## src/rtl/serial_adder.sv

```systemverilog
// serial_adder: bit-serial WIDTH-bit adder that adds LSB first through one full-adder cell.
// Define SERIAL_ADDER_OVF_EN to add the registered signed-overflow output Ovf.
module half_adder (
  input  logic a_i,
  input  logic b_i,
  output logic s_o,
  output logic c_o
);
  assign s_o = a_i ^ b_i;
  assign c_o = a_i & b_i;
endmodule

module serial_adder #(
  parameter int WIDTH = 16
) (
  input  logic             Clk,
  input  logic             Reset_n,
  input  logic             In_valid,
  output logic             In_ready,
  input  logic [WIDTH-1:0] A,
  input  logic [WIDTH-1:0] B,
  input  logic             Cin,
  output logic             Out_valid,
  input  logic             Out_ready,
  output logic [WIDTH-1:0] Sum,
  output logic             Cout
`ifdef SERIAL_ADDER_OVF_EN
  ,
  output logic             Ovf
`endif
);

  localparam int CW = $clog2(WIDTH);
  localparam logic [CW-1:0] LAST = CW'(WIDTH - 1);

  localparam logic [1:0] IDLE  = 2'd0;
  localparam logic [1:0] SHIFT = 2'd1;
  localparam logic [1:0] DONE  = 2'd2;

  logic [1:0]       state_q, state_d;
  logic [WIDTH-1:0] a_q, a_d;
  logic [WIDTH-1:0] b_q, b_d;
  logic [WIDTH-2:0] sum_sh_q, sum_sh_d;
  logic             carry_q, carry_d;
  logic [CW-1:0]    cnt_q, cnt_d;
  logic [WIDTH-1:0] sum_q, sum_d;
  logic             cout_q, cout_d;
  logic             in_ready_q, in_ready_d;
  logic             out_valid_q, out_valid_d;
`ifdef SERIAL_ADDER_OVF_EN
  logic             ovf_q, ovf_d;
`endif

  logic             ha0_s, ha0_c, bit_s, ha1_c, carry_nxt;
  logic [WIDTH-1:0] sum_cat;

  half_adder u_ha0 (.a_i(a_q[0]), .b_i(b_q[0]),  .s_o(ha0_s), .c_o(ha0_c));
  half_adder u_ha1 (.a_i(ha0_s),  .b_i(carry_q), .s_o(bit_s), .c_o(ha1_c));
  assign carry_nxt = ha0_c | ha1_c;

  // The final bit never needs storing: it goes straight into the result register.
  assign sum_cat = {bit_s, sum_sh_q};

  always_comb begin
    state_d  = state_q;
    a_d      = a_q;
    b_d      = b_q;
    sum_sh_d = sum_sh_q;
    carry_d  = carry_q;
    cnt_d    = cnt_q;
    sum_d    = sum_q;
    cout_d   = cout_q;
`ifdef SERIAL_ADDER_OVF_EN
    ovf_d    = ovf_q;
`endif
    case (state_q)
      IDLE: begin
        if (In_valid && in_ready_q) begin
          a_d     = A;
          b_d     = B;
          carry_d = Cin;
          cnt_d   = '0;
          state_d = SHIFT;
        end
      end
      SHIFT: begin
        a_d      = a_q >> 1;
        b_d      = b_q >> 1;
        sum_sh_d = sum_cat[WIDTH-1:1];
        carry_d  = carry_nxt;
        if (cnt_q == LAST) begin
          sum_d   = sum_cat;
          cout_d  = carry_nxt;
`ifdef SERIAL_ADDER_OVF_EN
          ovf_d   = carry_q ^ carry_nxt;
`endif
          state_d = DONE;
        end else begin
          cnt_d = cnt_q + CW'(1);
        end
      end
      DONE: begin
        if (Out_ready) state_d = IDLE;
      end
      default: state_d = IDLE;
    endcase
    in_ready_d  = (state_d == IDLE);
    out_valid_d = (state_d == DONE);
  end

  always_ff @(posedge Clk or negedge Reset_n) begin
    if (!Reset_n) begin
      state_q     <= IDLE;
      a_q         <= '0;
      b_q         <= '0;
      sum_sh_q    <= '0;
      carry_q     <= 1'b0;
      cnt_q       <= '0;
      sum_q       <= '0;
      cout_q      <= 1'b0;
      in_ready_q  <= 1'b0;
      out_valid_q <= 1'b0;
`ifdef SERIAL_ADDER_OVF_EN
      ovf_q       <= 1'b0;
`endif
    end else begin
      state_q     <= state_d;
      a_q         <= a_d;
      b_q         <= b_d;
      sum_sh_q    <= sum_sh_d;
      carry_q     <= carry_d;
      cnt_q       <= cnt_d;
      sum_q       <= sum_d;
      cout_q      <= cout_d;
      in_ready_q  <= in_ready_d;
      out_valid_q <= out_valid_d;
`ifdef SERIAL_ADDER_OVF_EN
      ovf_q       <= ovf_d;
`endif
    end
  end

  assign In_ready  = in_ready_q;
  assign Out_valid = out_valid_q;
  assign Sum       = sum_q;
  assign Cout      = cout_q;
`ifdef SERIAL_ADDER_OVF_EN
  assign Ovf       = ovf_q;
`endif

endmodule

```

## config.mk

```make
export PLATFORM = ihp-sg13g2
export DESIGN_NAME = serial_adder
export DESIGN_NICKNAME = d
export VERILOG_FILES = /design/src/rtl/serial_adder.sv
export SDC_FILE = /design/constraint.sdc
export NUM_CORES = 1
export LEC_CHECK = 0
export BUFFER_PORTS_ARGS = -buffer_cell sg13g2_buf_2
export CORE_ASPECT_RATIO = 1.75
export CORE_MARGIN = 18
export CORE_UTILIZATION = 46
export CTS_BUF_LIST = sg13g2_buf_4 sg13g2_buf_8
export CTS_CLUSTER_DIAMETER = 80
export DETAILED_ROUTE_END_ITERATION = 7
export PLACE_DENSITY = 0.69
export SETUP_SLACK_MARGIN = 0.1
export SLEW_MARGIN = 40
export SYNTH_ARGS = -nofsm -noshare
export SYNTH_HDL_FRONTEND = slang
export SYNTH_SLANG_ARGS = --single-unit
```

## constraint.sdc

```tcl
create_clock -name Clk -period 1.3 [get_ports Clk]
set_clock_uncertainty 0.05 [all_clocks]
set_input_delay 0 -clock Clk [delete_from_list [all_inputs] [get_ports Clk]]
set_output_delay 0 -clock Clk [all_outputs]
set_load 0.05 [all_outputs]
```

### Word-level counts from Yosys, hierarchy flattened

Index checks and enable logic that the tools add are counted.
W data, S select, Z words.

* flip-flop bits (word level): 73
* bits in latches: 0
* RAM bits: 0
* memory bits (read-only): 0
* input bits: 37
* output and inout port bits: 19
* logic and storage cells: 42
* memories: 0

* $add $sub $neg: 1
* multiply operators: 0
* divide/modulo/power cells: 0
* order comparisons: 0
* equality and inequality tests: 6
* shifts and indexed selects: 0
* mux-type cells: 13
* bitwise gates (word level): 5
* reduce and logical (&&, ||, !) cells: 7

Operators with widths (count)
* $pmux W16 S2: 2
* $mux W16: 2
* $mux W4: 2
* $pmux W4 S2: 1
* $mux W2: 3
* $pmux W2 S3: 1
* $add A4 B1 Y4 const B: 1
* $eq A2 B2 Y1 const B: 2
* $eq A4 B4 Y1 const B: 1
* $logic_not A2 Y1: 2
* $ne A2 B2 Y1 const B: 2
* $reduce_and A2 Y1: 2
* $reduce_and A3 Y1: 1
* $and A1 B1 Y1: 2
* $eq A2 B1 Y1 const B: 1
* $pmux W1 S2: 1
* $reduce_bool A2 Y1: 1
* $xor A1 B1 Y1: 2
* $logic_and A1 B1 Y1: 1
* $mux W1: 1
* $or A1 B1 Y1: 1

### Depth between registers and ports, before layout

Gate-level depths: netlist of the first run.

* word-level depth: 4
* depth in mapped cells: 7
* depth with buffers taken out: 3

### By module

From an unflattened synthesis of the first run, not the netlist that was laid out.

* cells, all modules: 220
* area total of the unflattened synthesis: 5778.8 um^2

Modules (own cells, without submodules)
* serial_adder: times used 1, cells an instance 216, area an instance 5731.7 um^2, sequential area each 3527.2 um^2
* half_adder: times used 2, cells an instance 2, area an instance 23.6 um^2, sequential area each 0.0 um^2

### Least setup slack after synthesis of the first run

No wires, ideal clock.

* path type: register -> register
* start point: reg Out_valid (netlist name)
* end point: reg sum_q[10], in the netlist Sum[10]
* library setup time: 0.123 ns
* arrival time: 1.009 ns
* data required time: 1.127 ns
* path slack: 0.118 ns
* cell stages (with the launch flop): 8
* path buffers: 4
* period minus slack after synthesis: 1.182 ns
* cell sequence: dfrbpq_1 > buf_4 > nand2b_1 > buf_4 > nor3_2 > buf_8 > buf_8 > mux2_1

RTL lines
* end signal: assignment: line 133 `sum_q <= sum_d;`
* end: declaration: line 46 `logic [WIDTH-1:0] sum_q, sum_d;`

### Worst setup path in the final report of the first run

* start point: reg cnt_q[2]
* end point: reg sum_q[12], in the netlist Sum[12]

* longest elaborated chain between the ends: 2

Ends and longest elaborated chain
* start: declaration: line 45 `logic [CW-1:0] cnt_q, cnt_d;`
* start signal: assignment: line 132 `cnt_q <= cnt_d;`
* $eq A4 B4 Y1: line 91 `if (cnt_q == LAST) begin`
* $reduce_and A2 Y1 (no source line)

No other way between the ends.
A chain may end at the register's enable or synchronous reset.

==> summary.txt, run 1 <==
Critical path
  • CP Depth: 4
  • Internal reg-to-reg setup slack: between 0.15 and 0.2 ns
  • Worst reg-to-reg path cell count: 4
  • FF-to-FF Start: cnt_q[2]
  • Startpoint type of the worst setup path: flop
  • Setup CP Type: reg -> reg
  • Worst Setup EP: Sum[12]
  • CP max FO: 7
  • Critical path endpoint category: flop
  • Worst Path Required: 1.36 ns
  • Critical Path Start: cnt_q[2]
  • Critical path's largest stage delay: 0.24 ns
  • Worst path top cell family by delay: simple AND/OR/NAND/NOR gates
  • Crit-path cells: nand2_1 > nor3_2 > buf_2 > mux2_1
  • R2R Path End: Sum[12]
  • Worst path slowest cell: dfrbpq_1
  • Critical Path AT: around 1.2 ns
  • Worst Path Buf+Inv: 1

Die
  • Die W: around 120 um
  • Core Area: 12500 um2
  • Initial core utilization: about 47%
  • # IOs: 56
  • Die area: roughly 23000 um2
  • Tap cells: 0
  • Die span in y: ~190 um
  • Row count: 39

Timing
  • Max-slew headroom: roughly 90%
  • Final hold vios: 0
  • Max-slew violation count: 0
  • Minimum clock period: 1.13 ns
  • RSZ-0062 raised after global routing: true
  • Max-fanout violation count: 1
  • Setup TNS: 0 ns
  • FMAX: 0.887 GHz
  • Final period util: between 80 and 90%
  • Worst-margin pin slew: ~0.25 ns
  • Final setup fails: 0

Synth
  • Post-synthesis sequential area ratio: between 50 and 60%
  • Syn nets: around 330
  • Main synth FF type: dfrbpq_1
  • Flops & latches, synth: 72
  • Gate Count Post-Synth: between 200 and 300
  • YS warnings: 1
  • Mapped Area: a little under 6000 um2
  • Distinct cells, synth: 24
  • Syn Area/Cell: roughly 20 um2

Power and ir drop
  • Worst VDD drop: 0.00962 V
  • P_leak: between 300 and 400 nW
  • Pwr per Cell Area: between 1000 and 1500 nW/um2
  • Internal power: 0.00645 W
  • Seq pwr share: about 55%
  • Total power: 0.00876 W
  • Net Sw Power: 0.00231 W
  • Clock Power Share: about 18%
  • Net Sw Frac: approximately a quarter
  • Combinational Power Share: a little over a quarter

Layout
  • Most frequent cells in the layout: 72 x dfrbpq_1, 67 x buf_2, 35 x nor2_1
  • Register area: about 3500 um2
  • Fin area: 7060 um2
  • Commonest non-fill, non-tap cell in the layout: dfrbpq_1
  • Fillers: a little under 700
  • Non-filler cells in the finished layout: approximately 400
  • Area Growth Syn to Fin: 19.7%
  • NumNets Final: between 400 and 500
  • # diodes: 0
  • Multi-input gate area: 2130 um2
  • Share of post-route cells with drive strength above 1: 21.6%

Detailed routing
  • DR vias/cell: just over 6
  • Final routed DRC violation total: 0
  • Antenna viol nets, final: 0
  • DRT iter0 DRCs: between 100 and 150
  • Via Count: between 2000 and 2500
  • Initial DRT Pass Iterations: 4
  • Drt total wl: between 9000 and 10000 um
  • Post-DR wirelength/cell: 24.3 um

Placed design
  • DP Area: between 6000 and 7000 um2
  • Dpl hpwl: 7510 um
  • GPL Wtd Cong: between 0.5 and 0.6
  • Placed insts: between 300 and 400
  • Port buffer count: 55

Clocking
  • Worst skew pair latency: approximately 0.23 ns
  • Number of buffers created by CTS: 17
  • # clock sinks: slightly above 70
  • Clock buffer depth: 2
  • # Post-CTS Setup Buffers: 0
  • H-tree Lvls: 4
  • TritonCTS clock tree: done
  • Root Buffer: buf_8
  • Reg clk slew, reported paths: around 0.030 ns

Global route
  • Total Routing Usage GR: under 10%
  • First-pass GRT wire length: about 16000 um
  • Initial antenna violation count: 0
  • Congestion Overflow GR: 0
  • Pin count of the biggest net entering global routing: 17
  • Vias in the first global route: roughly 2500

Hold path
  • WHS Path Cells: 4
  • Worst Hold Class: in -> reg
  • Min-delay src: In_valid

Run status
  • Failing checks: fanout limit
  • Status: finished, violations left

Flow run
  • MaxCap Viol Count: 0
through the flow:
| step | worst slack (ns) | util [%] | hold WS [ns] |
|---|---|---|---|
| floorplan | 0.118 | - | 0.0470 |
| global placement | 0.126 | 52.1 | 0.162 |
| detailed placement | 0.0957 | 52.1 | 0.160 |
| CTS | 0.120 | 56.3 | 0.0000664 |
| global route | 0.0983 | 56.4 | 0.00179 |
| finish | 0.173 | 56.4 | 0.00762 |
flip-flops by register name, summed over array words and instances (netlist names):
register	count
Sum	16
a_q	16
b_q	16
sum_sh_q	15
cnt_q	4
Cout	1
In_ready	1
Out_valid	1
carry_q	1
state_q	1
worst min-delay path: stages:
cell and delay (ns):
buf_2 0.07, nand2_1 0.04, a22oi_1 0.06, nand3_1 0.05
how the worst min path moves through the flow:
stage                     slack, ns  endpoint
final                         0.008   carry_q
after global routing          0.002    b_q[6]
after CTS                   0.00007   b_q[13]
after detailed placement       0.16  In_ready
after global placement         0.16  In_ready
after floorplan                0.05      Cout
area by class of cell:
cell class	instances	area share [%]
Clock buffer	17	5.68
Inverter	2	0.154
Clock inverter	8	0.617
Multi-Input combinational cell	198	30.2
Sequential cell	72	50.0
Timing Repair Buffer	105	13.4
power groups by stage:
| stage | sequential [W] | combinational (W) | clock (W) |
|---|---|---|---|
| final | 0.00482 | 0.00238 | 0.00155 |
| after global routing | 0.00492 | 0.00262 | 0.00167 |
| after CTS | 0.00484 | 0.00239 | 0.00158 |
| after detailed placement | 0.00486 | 0.00238 | 0 |
| after global placement | 0.00483 | 0.00231 | 0 |
| after floorplan | 0.00513 | 0.00142 | 0 |
timing repair:
| item | CTS | global route |
|---|---|---|
| hold buffers | 5 | 0 |
| resized for setup | 1 | 5 |
| hold endpoints to repair | 10 | 0 |
| pin swaps | 0 | 0 |
| endpoints found under the setup margin | 3 | 23 |
synth_stat cells, types with 3 or more instances:
| master | instances | area share (%) |
|---|---|---|
| nand3_1 | 5 | 0.77 |
| a21oi_1 | 34 | 5.2 |
| a22oi_1 | 31 | 5.7 |
| dfrbpq_1 | 72 | 60 |
| nand3b_1 | 3 | 0.65 |
| nor2b_1 | 33 | 5.1 |
| mux2_1 | 34 | 10 |
| nand2_1 | 5 | 0.62 |
| and2_1 | 5 | 0.77 |
| nor2_1 | 35 | 4.3 |
| buf_1 | 11 | 1.4 |
| buf_2 | 8 | 1.2 |
| nand4_1 | 3 | 0.55 |
routing by layer:
metal	share of wire, %	global-route usage (%)	up-vias	wire length [um]
Metal2	56	16.7	1100	5500
Metal3	42	9.30	28	4110
Metal4	1.5	0	0	143
Metal5	0	0	-	0
Metal1	-	-	1305	-
kinds of logic after synthesis:
| family | Yosys count | share of synthesized area [%] |
|---|---|---|
| AOI/OAI and AO/OA | 68 | 11.5 |
| xor gates and xnor gates | 2 | 0.492 |
| and+or+nand+nor | 94 | 13.6 |
| DFF | 72 | 59.8 |
| buffers and inverters | 25 | 4.06 |
| muxes | 34 | 10.5 |
(Power assumes the default switching activity.)
==> run 2, diff against run 1 <==
--- a/config.mk
+++ b/config.mk
@@ -5,6 +5,7 @@
 export SDC_FILE = /design/constraint.sdc
 export NUM_CORES = 1
 export LEC_CHECK = 0
+export ABC_CLOCK_PERIOD_IN_PS = 1400
 export BUFFER_PORTS_ARGS = -buffer_cell sg13g2_buf_2
 export CORE_ASPECT_RATIO = 1.75
 export CORE_MARGIN = 18
==> constraint.sdc (replaced) <==
create_clock -name Clk -period 1.4 [get_ports Clk]
set_clock_uncertainty 0.05 [all_clocks]
set_input_delay 0 -clock Clk [delete_from_list [all_inputs] [get_ports Clk]]
set_output_delay 0 -clock Clk [all_outputs]
set_load 0.05 [all_outputs]
==> run 2 against run 1 <==
- the flow still finishes with violations (fanout limit)
- first-iteration DRC count grew 38%
- utilization barely moved
- sequential share of layout area about the same
- global-route usage hardly changed
- worst hold slack better by 0.0021 ns
- via count decreased by 0.86%
- critical endpoint is now a_q[11]
- largest cell class unchanged
- largest power group unchanged
==> summary.txt, run 2 (same netlist as run 1, synthesis figures left out) <==
Placed design
  • Dpl hpwl: 7370 um (-1.9%)
  • GPL Wtd Cong: 0.500 (-0.58%)
  • Port buffer count: 55 (unchanged)
  • Pre-CTS WS: 0.206 ns (+0.110 ns)

Timing
  • Final period util: 85.2% (-1.5 points)
  • Max-slew violation count: 0 (unchanged)
  • RSZ-0062 raised after global routing: false
  • Minimum clock period: 1.19 ns (+0.0651 ns)
  • Worst-margin pin slew: 0.240 ns (-0.0125 ns)
  • Final setup margin: 0.208 ns (+0.0349 ns)
  • Setup TNS: 0 ns (unchanged)
  • FMAX: 0.839 GHz (-5.5%)
  • Max-slew headroom: 90.4% (+0.50 points)
  • Final hold vios: 0 (unchanged)
  • Final setup fails: 0 (unchanged)
  • Max-fanout violation count: 1 (unchanged)

Hold path
  • Min-delay src: B[10]
  • WHS Path Cells: 4 (unchanged)
  • Worst Hold End: b_q[10]
  • Worst Hold Class: in -> reg

Die
  • Die area: 22600 um2 (unchanged)
  • # IOs: 56 (unchanged)
  • Row count: 39 (unchanged)
  • Initial core utilization: 47.1% (unchanged)
  • Die W: 122 um (unchanged)
  • Die span in y: 186 um (unchanged)
  • Core Area: 12500 um2 (unchanged)
  • Tap cells: 0 (unchanged)

Critical path
  • Worst reg-to-reg path cell count: 6 (+2)
  • FF-to-FF Start: Out_valid
  • CP max FO: 8 (+1)
  • Worst Path Required: 1.45 ns (+0.09 ns)
  • Critical Path AT: 1.24 ns (+0.06 ns)
  • R2R Path End: a_q[11]
  • Startpoint type of the worst setup path: flop
  • Internal reg-to-reg setup slack: 0.21 ns (+0.03 ns)
  • Setup CP Type: reg -> reg
  • Critical path endpoint category: flop

Global route
  • Initial antenna violation count: 0 (unchanged)
  • Pin count of the biggest net entering global routing: 17 (unchanged)
  • Congestion Overflow GR: 0 (unchanged)
  • Vias in the first global route: 2461 (-3.3%)
  • First-pass GRT wire length: 15500 um (-0.19%)
  • Total Routing Usage GR: 6.31% (-0.0091 points)

Clocking
  • Worst skew pair latency: 0.23 ns (about the same)
  • TritonCTS clock tree: done
  • Clock buffer depth: 2 (unchanged)
  • H-tree Lvls: 4 (unchanged)
  • Root Buffer: buf_8
  • # clock sinks: 72 (unchanged)
  • Number of buffers created by CTS: 17 (unchanged)
  • Reg clk slew, reported paths: 0.03 ns (about the same)

Power and ir drop
  • P_leak: 389 nW (+0.96%)
  • Worst VDD drop: 0.0225 V (+130%)
  • Pwr per Cell Area: 1150 nW/um2 (-7.2%)

Run status
  • Failing checks: fanout limit
  • Status: finished, violations left

Layout
  • Multi-input gate area: 2130 um2 (unchanged)
  • Share of post-route cells with drive strength above 1: 19.9% (-1.7 points)
  • Area Growth Syn to Fin: 19.6% (about the same)
  • Register area: 3530 um2 (unchanged)
  • NumNets Final: 433 (unchanged)
  • Most frequent cells in the layout: 72 x dfrbpq_1, 62 x buf_2, 36 x buf_1
  • Fillers: 665 (-3.3%)
  • # diodes: 0 (unchanged)
  • Commonest non-fill, non-tap cell in the layout: dfrbpq_1

Detailed routing
  • DR vias/cell: 6.00 (-0.86%)
  • Antenna viol nets, final: 0 (unchanged)
  • Initial DRT Pass Iterations: 4 (unchanged)
  • Final routed DRC violation total: 0 (unchanged)
  • Drt total wl: 9720 um (-0.36%)
  • Post-DR wirelength/cell: 24.2 um (-0.36%)
  • Via Count: 2412 (-0.86%)
  • DRT iter0 DRCs: 171 (+38%)

Flow run
  • MaxCap Viol Count: 0 (unchanged)
==> run 2: what timing repair did <==
action | CTS | global route
setup buffers | 0 | 0
setup endpoints to repair | 0 | 2
hold endpoints to repair | 10 | 0
hold buffers | 7 | 0
resized for setup | 0 | 1
==> run 2: worst max path at each step <==
stage / startpoint / endpoint / slack (ns) / depth (start not counted)
2_1_floorplan: Out_valid / Sum[10] / 0.22 / 7
3_3_place_gp: Out_valid / a_q[13] / 0.24 / 6
3_5_place_dp: Out_valid / a_q[11] / 0.21 / 6
4_1_cts: Out_valid / a_q[11] / 0.15 / 6
5_1_grt: Out_valid / a_q[11] / 0.10 / 6
6_report: Out_valid / a_q[11] / 0.21 / 6
==> run 2: critical path, stage by stage (launching register included) <==
cell and delay, ns:
dfrbpq_1 0.24, buf_2 0.16, buf_1 0.15, buf_1 0.17
nor2b_1 0.09, a22oi_1 0.13, a21oi_1 0.09
==> run 2: where the power goes <==
group / switching, W / internal [W]
Clock: 0.000543 / 0.000899
Combinational: 0.00119 / 0.00100
Sequential: 0.000389 / 0.00409
==> run 2: routing by layer <==
layer / vias to the layer above / wire length [um] / part of all wire (%) / global-route usage (%)
Metal1: 1303 / - / - / -
Metal2: 1073 / 5430 / 56 / 17.2
Metal3: 36 / 4100 / 42 / 8.86
Metal4: 0 / 195 / 2.0 / 0
Metal5: - / 0 / 0 / 0
==> run 2: area by class of cell <==
type                            instances  area share [%]
Multi-Input combinational cell        198            30.2
Inverter                                2           0.154
Clock inverter                          8           0.617
Timing Repair Buffer                  105            13.3
Sequential cell                        72            50.0
Clock buffer                           17            5.69
==> run 2: stage by stage <==
step | hold WS, ns | utilization, % | instances | power [W] | cell area [um2]
2_1_floorplan | 0.0470 | - | 295 | 0.00609 | 5900
3_3_place_gp | 0.168 | 51.8 | 370 | 0.00662 | 6490
3_5_place_dp | 0.169 | 51.8 | 370 | 0.00668 | 6490
4_1_cts | 0.00119 | 56.3 | 402 | 0.00818 | 7050
5_1_grt | 0.000856 | 56.3 | 402 | 0.00855 | 7050
6_report | 0.00972 | 56.3 | 402 | 0.00812 | 7050
